### src/rtl/dmc_bank_arbiter_if.sv
// Request/response bundle for two requesters plus the A/B memory-bank command ports.
// slave = arbiter side, master = requesters and memory models.
interface dmc_bank_arbiter_if #(
  parameter int ADDR_W = 8,
  parameter int DATA_W = 8
);
  logic              r0_valid, r0_ready, r0_we, r0_bank, r0_rvalid;
  logic [ADDR_W-1:0] r0_addr;
  logic [DATA_W-1:0] r0_wdata, r0_rdata;
  logic              r1_valid, r1_ready, r1_we, r1_bank, r1_rvalid;
  logic [ADDR_W-1:0] r1_addr;
  logic [DATA_W-1:0] r1_wdata, r1_rdata;
  logic              mema_en, mema_we, memb_en, memb_we;
  logic [ADDR_W-1:0] mema_addr, memb_addr;
  logic [DATA_W-1:0] mema_wdata, mema_rdata, memb_wdata, memb_rdata;

  modport slave (
    input  r0_valid, r0_we, r0_bank, r0_addr, r0_wdata,
    output r0_ready, r0_rvalid, r0_rdata,
    input  r1_valid, r1_we, r1_bank, r1_addr, r1_wdata,
    output r1_ready, r1_rvalid, r1_rdata,
    output mema_en, mema_we, mema_addr, mema_wdata,
    input  mema_rdata,
    output memb_en, memb_we, memb_addr, memb_wdata,
    input  memb_rdata
  );

  modport master (
    output r0_valid, r0_we, r0_bank, r0_addr, r0_wdata,
    input  r0_ready, r0_rvalid, r0_rdata,
    output r1_valid, r1_we, r1_bank, r1_addr, r1_wdata,
    input  r1_ready, r1_rvalid, r1_rdata,
    input  mema_en, mema_we, mema_addr, mema_wdata,
    output mema_rdata,
    input  memb_en, memb_we, memb_addr, memb_wdata,
    output memb_rdata
  );
endinterface

### src/rtl/dmc_bank_arbiter.sv
// Two-requester / two-bank arbiter with per-bank round-robin, registered bank commands
// and read-data routing. Optional DMC_PERF_CNT_EN adds saturating grant/conflict counters.
module dmc_bank_arbiter #(
  parameter int ADDR_W = 8,
  parameter int DATA_W = 8,
  parameter int BANK_A = 0
) (
  input  logic clk,
  input  logic rst,
  dmc_bank_arbiter_if.slave bus
`ifdef DMC_PERF_CNT_EN
  ,
  output logic [15:0] o_r0_grant_cnt,
  output logic [15:0] o_r1_grant_cnt,
  output logic [15:0] o_conflict_cnt
`endif
);

  localparam logic BANK_A_BIT = 1'(BANK_A);

  // Requester-indexed views of the port signals; index 0 = bank A / R0
  logic [1:0]        w_valid, w_we, w_tgt, w_ready, w_pend, w_pown;
  logic [ADDR_W-1:0] w_addr [2];
  logic [DATA_W-1:0] w_wdata [2];
  logic [DATA_W-1:0] w_mem_rdata [2];
  logic [1:0]        w_cont [2];
  logic [1:0]        w_gnt [2];

  assign w_valid        = {bus.r1_valid, bus.r0_valid};
  assign w_we           = {bus.r1_we, bus.r0_we};
  assign w_tgt          = {bus.r1_bank != BANK_A_BIT, bus.r0_bank != BANK_A_BIT};
  assign w_addr[0]      = bus.r0_addr;
  assign w_addr[1]      = bus.r1_addr;
  assign w_wdata[0]     = bus.r0_wdata;
  assign w_wdata[1]     = bus.r1_wdata;
  assign w_mem_rdata[0] = bus.mema_rdata;
  assign w_mem_rdata[1] = bus.memb_rdata;

  genvar gi;
  for (gi = 0; gi < 2; gi++) begin : g_bank
    logic              r_last_grant, r_en, r_we, r_owner, r_pend, r_pown;
    logic [ADDR_W-1:0] r_addr;
    logic [DATA_W-1:0] r_wdata;
    logic              w_sel;

    assign w_cont[gi] = {w_valid[1] && (w_tgt[1] == 1'(gi)),
                         w_valid[0] && (w_tgt[0] == 1'(gi))};
    // On contention the requester that did not win last time gets the bank
    assign w_gnt[gi]  = {w_cont[gi][1] && (!w_cont[gi][0] || !r_last_grant),
                         w_cont[gi][0] && (!w_cont[gi][1] ||  r_last_grant)};
    assign w_sel      = w_gnt[gi][1];
    assign w_pend[gi] = r_pend;
    assign w_pown[gi] = r_pown;

    always_ff @(posedge clk or posedge rst) begin
      if (rst) begin
        r_last_grant <= 1'b1;
        r_en         <= 1'b0;
        r_we         <= 1'b0;
        r_owner      <= 1'b0;
        r_addr       <= '0;
        r_wdata      <= '0;
        r_pend       <= 1'b0;
        r_pown       <= 1'b0;
      end else begin
        if (|w_gnt[gi]) begin
          r_last_grant <= w_sel;
          r_en         <= 1'b1;
          r_we         <= w_we[w_sel];
          r_addr       <= w_addr[w_sel];
          r_wdata      <= w_wdata[w_sel];
          r_owner      <= w_sel;
        end else begin
          r_en <= 1'b0;
          r_we <= 1'b0;
        end
        // Memory samples the command this edge; its read data is valid next cycle
        r_pend <= r_en && !r_we;
        r_pown <= r_owner;
      end
    end
  end

  for (gi = 0; gi < 2; gi++) begin : g_req
    logic              r_rvalid;
    logic [DATA_W-1:0] r_rdata;
    logic              w_hit_a, w_hit_b;

    assign w_hit_a     = w_pend[0] && (w_pown[0] == 1'(gi));
    assign w_hit_b     = w_pend[1] && (w_pown[1] == 1'(gi));
    assign w_ready[gi] = !rst && w_gnt[w_tgt[gi]][gi];

    always_ff @(posedge clk or posedge rst) begin
      if (rst) begin
        r_rvalid <= 1'b0;
        r_rdata  <= '0;
      end else begin
        r_rvalid <= w_hit_a || w_hit_b;
        if (w_hit_a)
          r_rdata <= w_mem_rdata[0];
        else if (w_hit_b)
          r_rdata <= w_mem_rdata[1];
      end
    end
  end

  assign bus.r0_ready   = w_ready[0];
  assign bus.r1_ready   = w_ready[1];
  assign bus.r0_rvalid  = g_req[0].r_rvalid;
  assign bus.r0_rdata   = g_req[0].r_rdata;
  assign bus.r1_rvalid  = g_req[1].r_rvalid;
  assign bus.r1_rdata   = g_req[1].r_rdata;
  assign bus.mema_en    = g_bank[0].r_en;
  assign bus.mema_we    = g_bank[0].r_we;
  assign bus.mema_addr  = g_bank[0].r_addr;
  assign bus.mema_wdata = g_bank[0].r_wdata;
  assign bus.memb_en    = g_bank[1].r_en;
  assign bus.memb_we    = g_bank[1].r_we;
  assign bus.memb_addr  = g_bank[1].r_addr;
  assign bus.memb_wdata = g_bank[1].r_wdata;

`ifdef DMC_PERF_CNT_EN
  logic [15:0] r_r0_grant_cnt, r_r1_grant_cnt, r_conflict_cnt;
  logic        w_conflict;

  assign w_conflict = (&w_cont[0]) || (&w_cont[1]);

  always_ff @(posedge clk or posedge rst) begin
    if (rst) begin
      r_r0_grant_cnt <= '0;
      r_r1_grant_cnt <= '0;
      r_conflict_cnt <= '0;
    end else begin
      if (w_ready[0] && (r_r0_grant_cnt != 16'hFFFF)) r_r0_grant_cnt <= r_r0_grant_cnt + 16'd1;
      if (w_ready[1] && (r_r1_grant_cnt != 16'hFFFF)) r_r1_grant_cnt <= r_r1_grant_cnt + 16'd1;
      if (w_conflict && (r_conflict_cnt != 16'hFFFF)) r_conflict_cnt <= r_conflict_cnt + 16'd1;
    end
  end

  assign o_r0_grant_cnt = r_r0_grant_cnt;
  assign o_r1_grant_cnt = r_r1_grant_cnt;
  assign o_conflict_cnt = r_conflict_cnt;
`endif

endmodule

### src/flat_wrapper.sv
// flat-port wrapper written by rule: the top's interface ports become plain ports
module dmc_bank_arbiter_flat 
#(
  parameter int ADDR_W = 8,
  parameter int DATA_W = 8,
  parameter int BANK_A = 0
)
  (clk, rst, bus_r0_valid, bus_r0_we, bus_r0_bank, bus_r0_addr, bus_r0_wdata, bus_r0_ready, bus_r0_rvalid, bus_r0_rdata, bus_r1_valid, bus_r1_we, bus_r1_bank, bus_r1_addr, bus_r1_wdata, bus_r1_ready, bus_r1_rvalid, bus_r1_rdata, bus_mema_en, bus_mema_we, bus_mema_addr, bus_mema_wdata, bus_mema_rdata, bus_memb_en, bus_memb_we, bus_memb_addr, bus_memb_wdata, bus_memb_rdata);
  dmc_bank_arbiter_if #(.ADDR_W(ADDR_W), .DATA_W(DATA_W)) bus_i ();
  input  logic clk;
  input  logic rst;
  input wire logic [$bits(bus_i.r0_valid)-1:0] bus_r0_valid;
  input wire logic [$bits(bus_i.r0_we)-1:0] bus_r0_we;
  input wire logic [$bits(bus_i.r0_bank)-1:0] bus_r0_bank;
  input wire logic [$bits(bus_i.r0_addr)-1:0] bus_r0_addr;
  input wire logic [$bits(bus_i.r0_wdata)-1:0] bus_r0_wdata;
  output wire logic [$bits(bus_i.r0_ready)-1:0] bus_r0_ready;
  output wire logic [$bits(bus_i.r0_rvalid)-1:0] bus_r0_rvalid;
  output wire logic [$bits(bus_i.r0_rdata)-1:0] bus_r0_rdata;
  input wire logic [$bits(bus_i.r1_valid)-1:0] bus_r1_valid;
  input wire logic [$bits(bus_i.r1_we)-1:0] bus_r1_we;
  input wire logic [$bits(bus_i.r1_bank)-1:0] bus_r1_bank;
  input wire logic [$bits(bus_i.r1_addr)-1:0] bus_r1_addr;
  input wire logic [$bits(bus_i.r1_wdata)-1:0] bus_r1_wdata;
  output wire logic [$bits(bus_i.r1_ready)-1:0] bus_r1_ready;
  output wire logic [$bits(bus_i.r1_rvalid)-1:0] bus_r1_rvalid;
  output wire logic [$bits(bus_i.r1_rdata)-1:0] bus_r1_rdata;
  output wire logic [$bits(bus_i.mema_en)-1:0] bus_mema_en;
  output wire logic [$bits(bus_i.mema_we)-1:0] bus_mema_we;
  output wire logic [$bits(bus_i.mema_addr)-1:0] bus_mema_addr;
  output wire logic [$bits(bus_i.mema_wdata)-1:0] bus_mema_wdata;
  input wire logic [$bits(bus_i.mema_rdata)-1:0] bus_mema_rdata;
  output wire logic [$bits(bus_i.memb_en)-1:0] bus_memb_en;
  output wire logic [$bits(bus_i.memb_we)-1:0] bus_memb_we;
  output wire logic [$bits(bus_i.memb_addr)-1:0] bus_memb_addr;
  output wire logic [$bits(bus_i.memb_wdata)-1:0] bus_memb_wdata;
  input wire logic [$bits(bus_i.memb_rdata)-1:0] bus_memb_rdata;
  assign bus_i.r0_valid = bus_r0_valid;
  assign bus_i.r0_we = bus_r0_we;
  assign bus_i.r0_bank = bus_r0_bank;
  assign bus_i.r0_addr = bus_r0_addr;
  assign bus_i.r0_wdata = bus_r0_wdata;
  assign bus_r0_ready = bus_i.r0_ready;
  assign bus_r0_rvalid = bus_i.r0_rvalid;
  assign bus_r0_rdata = bus_i.r0_rdata;
  assign bus_i.r1_valid = bus_r1_valid;
  assign bus_i.r1_we = bus_r1_we;
  assign bus_i.r1_bank = bus_r1_bank;
  assign bus_i.r1_addr = bus_r1_addr;
  assign bus_i.r1_wdata = bus_r1_wdata;
  assign bus_r1_ready = bus_i.r1_ready;
  assign bus_r1_rvalid = bus_i.r1_rvalid;
  assign bus_r1_rdata = bus_i.r1_rdata;
  assign bus_mema_en = bus_i.mema_en;
  assign bus_mema_we = bus_i.mema_we;
  assign bus_mema_addr = bus_i.mema_addr;
  assign bus_mema_wdata = bus_i.mema_wdata;
  assign bus_i.mema_rdata = bus_mema_rdata;
  assign bus_memb_en = bus_i.memb_en;
  assign bus_memb_we = bus_i.memb_we;
  assign bus_memb_addr = bus_i.memb_addr;
  assign bus_memb_wdata = bus_i.memb_wdata;
  assign bus_i.memb_rdata = bus_memb_rdata;
  dmc_bank_arbiter #(.ADDR_W(ADDR_W), .DATA_W(DATA_W), .BANK_A(BANK_A)) u_core (.clk(clk), .rst(rst), .bus(bus_i));
endmodule
### config.mk
export PLATFORM = ihp-sg13g2
export DESIGN_NAME = dmc_bank_arbiter_flat
export DESIGN_NICKNAME = d
export VERILOG_FILES = /design/src/rtl/dmc_bank_arbiter_if.sv /design/src/rtl/dmc_bank_arbiter.sv /design/src/flat_wrapper.sv
export SDC_FILE = /design/constraint.sdc
export NUM_CORES = 1
export LEC_CHECK = 0
export ABC_AREA = 1
export BUFFER_PORTS_ARGS = -buffer_cell sg13g2_buf_2
export CAP_MARGIN = 30
export CORE_ASPECT_RATIO = 1.75
export CORE_MARGIN = 17
export CORE_UTILIZATION = 45
export DETAILED_ROUTE_END_ITERATION = 16
export GPL_ROUTABILITY_DRIVEN = 0
export PLACE_DENSITY = 0.78
export SLEW_MARGIN = 30
export SYNTH_ARGS = -nofsm -noshare
export SYNTH_HDL_FRONTEND = slang
export SYNTH_SLANG_ARGS = --single-unit
### constraint.sdc
create_clock -name clk -period 3.5 [get_ports clk]
set_clock_uncertainty 0.15 [all_clocks]
set_input_delay 0.35 -clock clk [delete_from_list [all_inputs] [get_ports clk]]
set_output_delay 0.35 -clock clk [all_outputs]
set_load 0.01 [all_outputs]
---- After elaboration in Yosys (flattened, before gate mapping) ----
Index checks and enable logic that the tools add are counted.
cells by class
  bitwise logic cells ..................... 8
  muxes and demuxes ....................... 30
  $lt $le $gt $ge ......................... 6
  reduce and logical (&&, ||, !) cells .... 35
operator list
  kind                                                        number
  two-way mux 8 bit                                           16
  logical AND 1 bit                                           16
  two-way mux 1 bit                                           11
  logical NOT 1 bit                                           9
  greater-or-equal comparator 2 bit, second input constant    4
  inverter 1 -> 2 bit                                         4
  logical OR 1 bit                                            6
  two-way mux 2 bit                                           3
  less-than comparator 1 x 2 -> 1 bit, second input constant  2
  inverter 1 bit                                              4
  nonzero test 2 bit                                          2
  OR reduction 2 bit                                          2
storage, ports and cells
  flip-flop bits (word level) ............. 62
  bits of input ports ..................... 56
  logic and storage cells ................. 99
  output and inout bits ................... 56

---- Longest topological paths before layout ----
Gate-level depths: netlist (run 1).
  word-level depth ........................ 9
  mapped depth ............................ 7
  mapped depth without buffers ............ 6

---- Worst setup path before layout (run 1) ----
OpenSTA, ideal clock, no wires.
  path type ............................... input to output
  from .................................... input bus_r0_valid
  to ...................................... output bus_r0_ready
  arrival time ............................ 861 ps
  data required time ...................... 3000 ps
  setup slack ............................. 2139 ps
  cell stages on the path ................. 5
  path buffers ............................ 2
  cells stage by stage .................... nor2b_1 -> buf_2 -> buf_8 -> nand2_1 -> a21oi_1
between the ends
  longest elaborated chain between the ends .. 6
RTL lines
  element                                                  RTL line                RTL
  from (decl)                                              flat_wrapper.sv:12      input wire logic [$bits(bus_i.r0_valid)-1:0] bus_r0_valid;
  logical AND 1 bit                                        dmc_bank_arbiter.sv:47  w_valid[0] && (w_tgt[0] == 1'(gi))};
  logical AND 1 bit                                        dmc_bank_arbiter.sv:50  w_cont[gi][0] && (!w_cont[gi][1] || r_last_grant)};
  two-way mux 1 bit (not written as such) * (3 in series)  dmc_bank_arbiter.sv:91  assign w_ready[gi] = !rst && w_gnt[w_tgt[gi]][gi];
  logical AND 1 bit *                                      dmc_bank_arbiter.sv:91
  to (decl)                                                flat_wrapper.sv:17      output wire logic [$bits(bus_i.r0_ready)-1:0] bus_r0_ready;
Every way passes the cells marked *; elsewhere a longest branch is shown, timed or not. The select of a mux whose other input is x is not followed.

---- Worst setup path after layout (run 1) ----
  from .................................... register u_core.g_bank[1].r_last_grant
  to ...................................... output bus_r1_ready
between the ends
  longest elaborated chain between the ends .. 7
RTL lines
  element                                                RTL line                RTL
  from (decl)                                            dmc_bank_arbiter.sv:41  logic r_last_grant, r_en, r_we, r_owner, r_pend, r_pown;
  from (signal assigned)                                 dmc_bank_arbiter.sv:67  r_last_grant <= w_sel;
  logical NOT 1 bit                                      dmc_bank_arbiter.sv:49  assign w_gnt[gi] = {w_cont[gi][1] && (!w_cont[gi][0] || !r_last_grant),
  logical OR 1 bit                                       dmc_bank_arbiter.sv:49
  logical AND 1 bit                                      dmc_bank_arbiter.sv:49
  two-way mux 2 bit (not written as such) (3 in series)  dmc_bank_arbiter.sv:91
  logical AND 1 bit                                      dmc_bank_arbiter.sv:91
  to (decl)                                              flat_wrapper.sv:25      output wire logic [$bits(bus_i.r1_ready)-1:0] bus_r1_ready;
No other way between the ends. The select of a mux whose other input is x is not followed.

==> results of run 1 <==
## through the flow
stage | worst slack (ns) | hold WS, ns
after CTS | 1.91 | 0.0560
after detailed placement | 1.90 | 0.0480
after global routing | 1.81 | 0.0546
after floorplan | 1.70 | 0.0430
final | 1.91 | 0.0537
after global placement | 1.93 | 0.0479
## layout by cell type (no fill, tap or decap)
cell        n
buf_2     111
nor2_1      2
nand3_1   118
o21ai_1    11
inv_1      37
nand2b_1    4
nor2_2      2
buf_1      32
buf_8       1
inv_2       4
nor2b_1     3
nand2_1    86
a21oi_1     6
buf_16     16
dfrbpq_1   62
nand2_2     2
## power breakdown
part,switching [uW],internal [uW]
Sequential,41.0,1110
Clock,247,683
Combinational,167,128
Total,455,1920
## state kept, by name, summed over array words and instances (netlist names)
register / flops
u_core.bus.mema_addr: 8
u_core.bus.mema_en: 1
u_core.bus.mema_wdata: 8
u_core.bus.mema_we: 1
u_core.bus.memb_addr: 8
u_core.bus.memb_en: 1
u_core.bus.memb_wdata: 8
u_core.bus.memb_we: 1
u_core.bus.r0_rdata: 8
u_core.bus.r0_rvalid: 1
u_core.bus.r1_rdata: 8
u_core.bus.r1_rvalid: 1
u_core.g_bank.r_last_grant: 2
u_core.g_bank.r_owner: 2
u_core.g_bank.r_pend: 2
u_core.g_bank.r_pown: 2
## worst max-delay path, cell delays in order (launching register included)
cell and delay, ns:
dfrbpq_1 0.19, inv_1 0.05, nand3_1 0.24, nand2_1 0.14, a21oi_1 0.09, buf_2 0.10
## cell type report
class / instances / area, um2
Clock buffer: 17 / 749
Sequential cell: 62 / 3040
Timing Repair Buffer: 143 / 1240
Multi-Input combinational cell: 234 / 1970
Inverter: 39 / 220
Fill cell: 588 / 4250
Clock inverter: 2 / 10.9
## cells by family (layout without fill, tap and decap cells)
family,Yosys count,in the layout,synth area share
AND/OR/NAND/NOR,217,217,0.337
buffers and inverters,56,201,0.0710
AO/OA/AOI/OAI,17,17,0.0286
flip-flops,62,62,0.563
## per-layer routing
metal | track usage | vias up | wire length, um
Metal5 | 0 | - | 5
Metal4 | 0.000700 | 2 | 471
Metal3 | 0.119 | 97 | 5040
Metal2 | 0.256 | 1294 | 7410
Metal1 | - | 1500 | -
## worst max-delay path by stage
stage | to | slack (ns) | cells after the start
final | bus_r1_ready | 1.91 | 5
after global routing | bus_r1_ready | 1.81 | 5
after CTS | bus_r1_ready | 1.91 | 5
after detailed placement | u_core.bus.r1_rvalid | 1.90 | 5
after global placement | u_core.bus.r1_rvalid | 1.93 | 5
after floorplan | u_core.bus.mema_addr[0] | 1.70 | 1
==> run metrics, run 1 <==
placed cell count approximately 480; Total Nets Final around 550; DP Wirelength approximately 10,000 um; hold-fix buffers at CTS 0; Max Root-Sink Buffers 2; io pins approximately 110; clk root buf buf_8; endpoint class of the critical path output port; non-filler cells, final ~500; power density relative to cell area between 300 and 400 nW/um2; utilization after layout 0.630; Taps Inserted 0; fraction of post-synthesis cell area in the top cell type by area 0.563; Critical Setup Path Class register to output port; largest cells by area after synthesis dfrbpq_1, nand3_1, nand2_1; most common library cells after synthesis nand3_1, nand2_1, dfrbpq_1; post-layout total power roughly 2400 uW; reg-to-reg setup timing slack between 2 and 2.5 ns; number of unique standard cell types used by synthesis 16; H-tree depth reported by CTS 4; post-cts resize count 0; arrival time at the worst endpoint about 1.1 ns; number of nets with antenna violations after routing 0; setup repair after global routing missed its margin false; global-route wire length before repair 20,100 um; Seq cells post-synth just over 60; measured slew at the worst slew-check pin 0.313 ns; TritonCTS clock tree built; initial detailed-routing violation count 220; total global routing overflow 0; total track usage 0.0888; die area around 21,000 um2; post-CTS setup buffer count 0; Final Routed Wirelength 12,900 um; effective utilization at floorplan 0.470; maximum vdd drop around 0.0030 V; mean routed wirelength per cell 26.0 um; min-delay src u_core.g_bank[0].r_owner; number of antenna cells inserted 0; outcome complete, but fails checks; shortest period the worst path allows 1.59 ns; quantity of I/O buffers inserted on ports 111; sum of negative setup slack 0 ns; total number of placement rows 37; data required time of the critical path around 3 ns; die height about 180 um; standby leakage power between 0.3 and 0.4 uW; Final Instance Area 7230 um2; reg2reg end u_core.bus.memb_wdata[0]; violated checks fanout limit; maximum number of pins on one net before global-route repair 17; max-fanout violation count 1; synthesis-to-layout area growth 34.1%; CP max FO 7; worst hold path endpoint u_core.g_bank[0].r_pown; area leader, netlist dfrbpq_1; cts bufs inserted 17; ratio of final minimum period to clock period 0.454; number of synthesis warnings 1; CTS Sinks 62; drt pass-1 iters 4; worst-skew pair later-pin latency around 0.29 ns; max-slew violations 0; share of layout cells above drive strength 1 0.274; start of the worst register-to-register path u_core.g_bank[1].r_last_grant; cell with the most instances after synthesis nand3_1; flip-flop cell with the highest count after synthesis dfrbpq_1; startpoint kind of the worst setup timing path register; combined area of all synthesized cells approximately 5400 um2; clock-pin slew reported for the worst setup and hold paths after clock tree synthesis around 0.030 ns; initial antenna violation count 0; area after detailed placement 6470 um2; number of cells traversed by the worst hold path 0; Synth Instances around 350; headroom to the max-slew limit 0.875; class of the tightest hold or removal check register to register; # setup viols final 0; horizontal extent of the die roughly 120 um; Final Hold Viols 0; average size of a mapped cell ~15 um2; sequential-to-total area share from yosys stat 0.563; mean number of vias per cell about 5.8; vias in the first global route roughly 3.0k; vias after detailed routing just under 3k; total core area roughly 11,000 um2; cell depth of the worst flop-to-flop path 6; Residual DRC 0; number of maximum-capacitance violations 0; origin of the worst setup path u_core.g_bank[1].r_last_grant; peak clock frequency supported by timing between 600 and 700 MHz; Post-Synthesis Net Count 408
(Power assumes the default switching activity.)
==> run 2: changes to the inputs <==
clock period = 1.64 ns   (was 3.5 ns; I/O delays follow)
==> run 2 against run 1 <==
Net effect:
- the run still ends with fanout limit unresolved
- first-iteration DRC count is 46% higher
- combinational power increased to 2.9 times the previous value
- clock-buffer cell count unchanged
- sequential power increased by 110%
- clock power is 110% higher
- power grew 120%
- setup slack worse by 1.9 ns
- final cell count up 18%
- via count rose by 23%
- critical path type is now input pin to register
- critical endpoint is now u_core.bus.memb_addr[5]
- largest cell class unchanged
==> run metrics, run 2 (synthesis results as in run 1) <==
CTS Sinks 62 (unchanged); total track usage 0.109 (+0.0200); mean routed wirelength per cell 28.1 um (+8.1%); cell class contributing the biggest share of worst-path delay buffers and inverters; H-tree depth reported by CTS 4 (unchanged); share of layout cells above drive strength 1 0.243 (-0.0309); measured slew at the worst slew-check pin 0.218 ns (-0.0957 ns); critical-path cell list dlygate4sd3_1, buf_2, nand3_1, buf_1, nand3_1, nand3_1, dlygate4sd3_1; clk root buf buf_8; most repeated library cell on the critical path nand3_1; Crit path buffers/inverters 4 (+2); sum of negative setup slack 0 ns (unchanged); number of nets with antenna violations after routing 0 (unchanged); Metal2 Track Usage GR 0.328 (+0.0719); synthesis-to-layout area growth 59.2%; area taken by multi-input logic gates 1970 um2 (+0.18%); ratio of final minimum period to clock period 0.975; die area 20,900 um2 (unchanged); initial detailed-routing violation count 322 (+46%); Max Root-Sink Buffers 2 (unchanged); maximum vdd drop 0.00626 V (+110%); power density relative to cell area 620 nW/um2 (+88%); Final Hold Viols 0 (unchanged); Register Area 3040 um2 (unchanged); total global routing overflow 0 (unchanged); Taps Inserted 0 (unchanged); vias in the first global route 3,346 (+13%); class of the tightest hold or removal check input pin to register; total core area 11,500 um2 (unchanged); Critical Setup Path Class input pin to register; reg-to-reg setup timing slack 0.11 ns (-2.11 ns); final setup margin 0.0408 ns (-1.87 ns); mean number of vias per cell 6.09 (+4.7%); horizontal extent of the die 117 um (unchanged); Residual DRC 0 (unchanged); worst setup timing slack at the placement stage 0.396 ns (-1.51 ns); utilization after layout 0.748 (+0.118); most common cell after layout, fill and taps aside nand3_1; post-layout total power 5320 uW (+120%); quantity of I/O buffers inserted on ports 111 (unchanged); worst-skew pair later-pin latency 0.29 ns (about the same); setup repair after global routing missed its margin false; die height 179 um (unchanged); startpoint kind of the worst setup timing path input pin; vias after detailed routing 3,564 (+23%); Final Routed Wirelength 16,400 um (+27%); arrival time at the worst endpoint 1.61 ns (+0.52 ns); number of maximum-capacitance violations 0 (unchanged); headroom to the max-slew limit 0.913 (+0.0382); io pins 112 (unchanged); # setup viols final 0 (unchanged); slowest stage cell, crit path dlygate4sd3_1; CP max FO 8 (+1); maximum number of pins on one net before global-route repair 17 (unchanged); commonest cells after routing, fill and taps aside nand3_1, buf_2, nand2_1; Filler Cells Inserted 452 (-23%); Global Route Metal3 Usage 0.132 (+0.0130); violated checks fanout limit; outcome complete, but fails checks; TritonCTS clock tree built; data required time of the critical path 1.65 ns (-1.35 ns); effective utilization at floorplan 0.470 (unchanged); max incr delay on CP 0.42 ns (+0.18 ns); DP Wirelength 10,400 um (+0.57%); total number of placement rows 37 (unchanged); standby leakage power 0.273 uW (-14%); shortest period the worst path allows around 1.6 ns; endpoint class of the critical path register; peak clock frequency supported by timing roughly 630 MHz; Total Nets Final 641 (+16%); number of antenna cells inserted 0 (unchanged); drt pass-1 iters 5 (+1); max-slew violations 0 (unchanged); routing usage on Metal4 0.00537 (+0.00467); initial antenna violation count 0 (unchanged); global-route wire length before repair 24,400 um (+21%); cts bufs inserted 17 (unchanged); max-fanout violation count 1 (unchanged); clock-pin slew reported for the worst setup and hold paths after clock tree synthesis 0.03 ns (about the same); Top Usage Layer GRT Metal2
run 2: metrics by stage:
stage	cell area (um2)	instances	hold WS, ns
2_1_floorplan	5390	352	0.0430
3_3_place_gp	6490	481	0.0484
3_5_place_dp	6490	481	0.0521
4_1_cts	8510	577	0.000724
5_1_grt	8580	585	0.0221
6_report	8580	585	0.0112
run 2: final timing paths:
path	cells past startpoint	to	start
max	7	u_core.bus.memb_addr[5]	bus_r0_bank
min	3	u_core.bus.memb_en	bus_r0_valid
max reg2reg	6	u_core.bus.memb_addr[5]	u_core.g_bank[1].r_last_grant
min reg2reg	0	u_core.g_bank[1].r_pown	u_core.g_bank[1].r_owner
max in group asynchronous	4	u_core.bus.mema_wdata[7]	rst
min in group asynchronous	2	u_core.bus.mema_we	rst
run 2: layout make-up:
class / instances / area share
clock inverters: 2 / 0.00127
multi-input cells: 234 / 0.230
inverters: 39 / 0.0256
repair buffers: 231 / 0.302
flip-flops and latches: 62 / 0.354
clock buffers: 17 / 0.0873
run 2: layer usage:
layer	wire (um)	part of all wire
Metal2	8990	0.55
Metal3	5880	0.36
Metal4	1560	0.095
Metal5	0	0
run 2: power breakdown:
group	internal, uW	total [uW]	switching, uW
Clock	1460	2000	540
Combinational	440	856	416
Sequential	2370	2460	94.1
run 2: worst register-to-register path, delay by kind of cell (launching register included):
| family | cells | stage delay [ns] |
|---|---|---|
| buf+inv | 3 | 0.70 |
| flops | 1 | 0.18 |
| simple gates | 3 | 0.36 |
run 2: timing repair:
item	CTS	global route
setup buffers	0	8
endpoints found under the hold margin	51	0
gates resized for setup	0	2
setup endpoints to repair	0	10
hold buffers	77	0
==> run 3: changes to the inputs <==
CORE_ASPECT_RATIO = 1.4   (was 1.75)
==> run 3 against run 2 <==
Net effect:
- the run still ends with fanout limit unresolved
- critical path depth grew 2
- setup slack lost 0.026 ns
- sequential power is essentially flat
- largest power group unchanged
- power shrank 16%
- wire length shrank 6.0%
- critical endpoint is now u_core.bus.memb_wdata[1]
- combinational power shrank 2.7%
- sequential share of layout area grew 1.6 points
- global-route usage shrank 0.26 points
- fmax shrank 1.6%
- hold slack gained 0.023 ns
- first-iteration DRC count grew 1.6%
- register-to-register slack gained 0.02 ns
==> run metrics, run 3 (synthesis results as in run 1) <==
DP Wirelength 10,100 um (-3.0%); most common cell after layout, fill and taps aside nand3_1; sum of negative setup slack 0 ns (unchanged); shortest period the worst path allows 1.63 ns (+0.0263 ns); number of antenna cells inserted 0 (unchanged); utilization after layout 0.714 (-0.0334); clk root buf buf_4; violated checks fanout limit; total number of placement rows 33 (-11%); io pins 112 (unchanged); total track usage 0.106 (-0.00263); endpoint class of the critical path register; mean number of vias per cell 5.83 (-4.3%); ratio of final minimum period to clock period 0.991 (+0.0160); Max Root-Sink Buffers 2 (unchanged); Final Hold Viols 0 (unchanged); maximum vdd drop 0.00288 V (-54%); drt pass-1 iters 4 (-1); measured slew at the worst slew-check pin 0.279 ns (+0.0614 ns); horizontal extent of the die 127 um (+8.4%); Detail Route Metal3 WL 6210 um (+5.5%); start of the worst register-to-register path u_core.g_bank[0].r_last_grant; # setup viols final 0 (unchanged); CTS Sinks 62 (unchanged); slowest stage cell, crit path dlygate4sd3_1; Crit path buffers/inverters 6 (+2); total core area 11,500 um2 (+0.14%); vias after detailed routing 3,380 (-5.2%); Final Routed Wirelength 15,400 um (-6.0%); maximum number of pins on one net before global-route repair 17 (unchanged); outcome complete, but fails checks; peak clock frequency supported by timing 615 MHz (-1.6%); timing endpoint of the critical path u_core.bus.memb_wdata[1]; max-fanout violation count 1 (unchanged); mean routed wirelength per cell 26.6 um (-5.2%); cts bufs inserted 17 (unchanged); Critical Setup Path Class input pin to register; headroom to the max-slew limit 0.889 (-0.0245); Filler Cells Inserted 488 (+8.0%); initial antenna violation count 0 (unchanged); quantity of I/O buffers inserted on ports 111 (unchanged); share of layout cells above drive strength 1 0.245 (+0.00209); global-route wire length before repair 23,900 um (-2.1%); Metal2 layer wirelength in the final routing 8170 um (-9.1%); commonest cells after routing, fill and taps aside nand3_1, buf_2, nand2_1; clock-pin slew reported for the worst setup and hold paths after clock tree synthesis 0.03 ns (about the same); length of routed Metal4 wiring 1030 um (-34%); TritonCTS clock tree built; reg2reg end u_core.bus.mema_addr[4]; total global routing overflow 0 (unchanged); number of maximum-capacitance violations 0 (unchanged); cell class contributing the biggest share of worst-path delay buffers and inverters; power density relative to cell area 542 nW/um2 (-13%); Total Nets Final 636 (-0.78%); vias in the first global route 3,349 (+0.090%); max-slew violations 0 (unchanged); worst setup timing slack at the placement stage 0.385 ns (-0.0106 ns); class of the tightest hold or removal check input pin to register; H-tree depth reported by CTS 4 (unchanged); worst-skew pair later-pin latency 0.33 ns (+0.04 ns); synthesis-to-layout area growth 52.3%; Residual DRC 0 (unchanged); origin of the worst setup path bus_r1_bank; cell depth of the worst flop-to-flop path 6 (unchanged); max incr delay on CP 0.37 ns (-0.05 ns); data required time of the critical path 1.70 ns (+0.05 ns); Taps Inserted 0 (unchanged); die height 164 um (-8.5%); standby leakage power 0.284 uW (+4.3%); startpoint kind of the worst setup timing path input pin; critical-path cell list dlygate4sd3_1, buf_2, nand2_1, inv_2, buf_1, buf_2, nand3_1, nand3_1, dlygate4sd3_1; reg-to-reg setup timing slack 0.13 ns (+0.02 ns); CP max FO 8 (unchanged); number of nets with antenna violations after routing 0 (unchanged); initial detailed-routing violation count 327 (+1.6%); effective utilization at floorplan 0.469 (-0.000667); arrival time at the worst endpoint 1.69 ns (+0.08 ns); stages on the worst setup path 9 (+2); die area 20,700 um2 (-0.90%); final setup margin 0.0145 ns (-0.0263 ns)
==> run 3: timing repair <==
action / 4_1_cts / 5_1_grt
gates resized for setup: 0 / 3
setup endpoints to repair: 0 / 8
hold endpoints to repair: 51 / 0
hold buffers: 78 / 0
setup buffers: 0 / 3
==> run 3: stage by stage <==
stage,hold WS [ns],instances,cell area (um2),total power [uW]
after floorplan,0.0430,352,5390,2760
after global placement,0.0466,480,6500,3090
after detailed placement,0.0464,480,6500,3100
after CTS,0.0218,577,8180,4430
after global routing,0.0267,580,8210,4640
final,0.0339,580,8210,4450
==> run 3: per-layer routing <==
layer	share of wire	vias up	GRT usage
Metal1	-	1669	-
Metal2	0.53	1541	0.296
Metal3	0.40	165	0.145
Metal4	0.067	5	0.00251
Metal5	0.0021	-	0
==> run 3: layout make-up <==
| class | instances | area (um2) | share of cell area |
|---|---|---|---|
| clock buffers | 17 | 392 | 0.0477 |
| flip-flops and latches | 62 | 3040 | 0.370 |
| repair buffers | 226 | 2580 | 0.314 |
| clock inverters | 2 | 10.9 | 0.00133 |
| multi-input cells | 234 | 1970 | 0.240 |
| inverters | 39 | 220 | 0.0267 |
==> run 3: power breakdown <==
group	internal [uW]	switching, uW
logic	435	398
clock network	737	418
registers	2370	94.0
==> run 3: worst min path at each step <==
stage	start	end	slack, ns	cells after the start
floorplan	u_core.g_bank[0].r_owner	u_core.g_bank[0].r_pown	0.04	0
global placement	u_core.g_bank[1].r_owner	u_core.g_bank[1].r_pown	0.05	0
detailed placement	u_core.g_bank[1].r_owner	u_core.g_bank[1].r_pown	0.05	0
CTS	bus_r1_valid	u_core.g_bank[0].r_owner	0.02	5
global route	rst	u_core.bus.mema_wdata[3]	0.03	2
finish	bus_r1_valid	u_core.bus.mema_wdata[6]	0.03	5
==> run 3: worst register-to-register path, stage by stage, from the launching register on <==
cell and delay (ns):
dfrbpq_1 0.19, inv_1 0.05, nand3_1 0.21, buf_1 0.23, nand3_1 0.07, nand3_1 0.08
dlygate4sd3_1 0.41
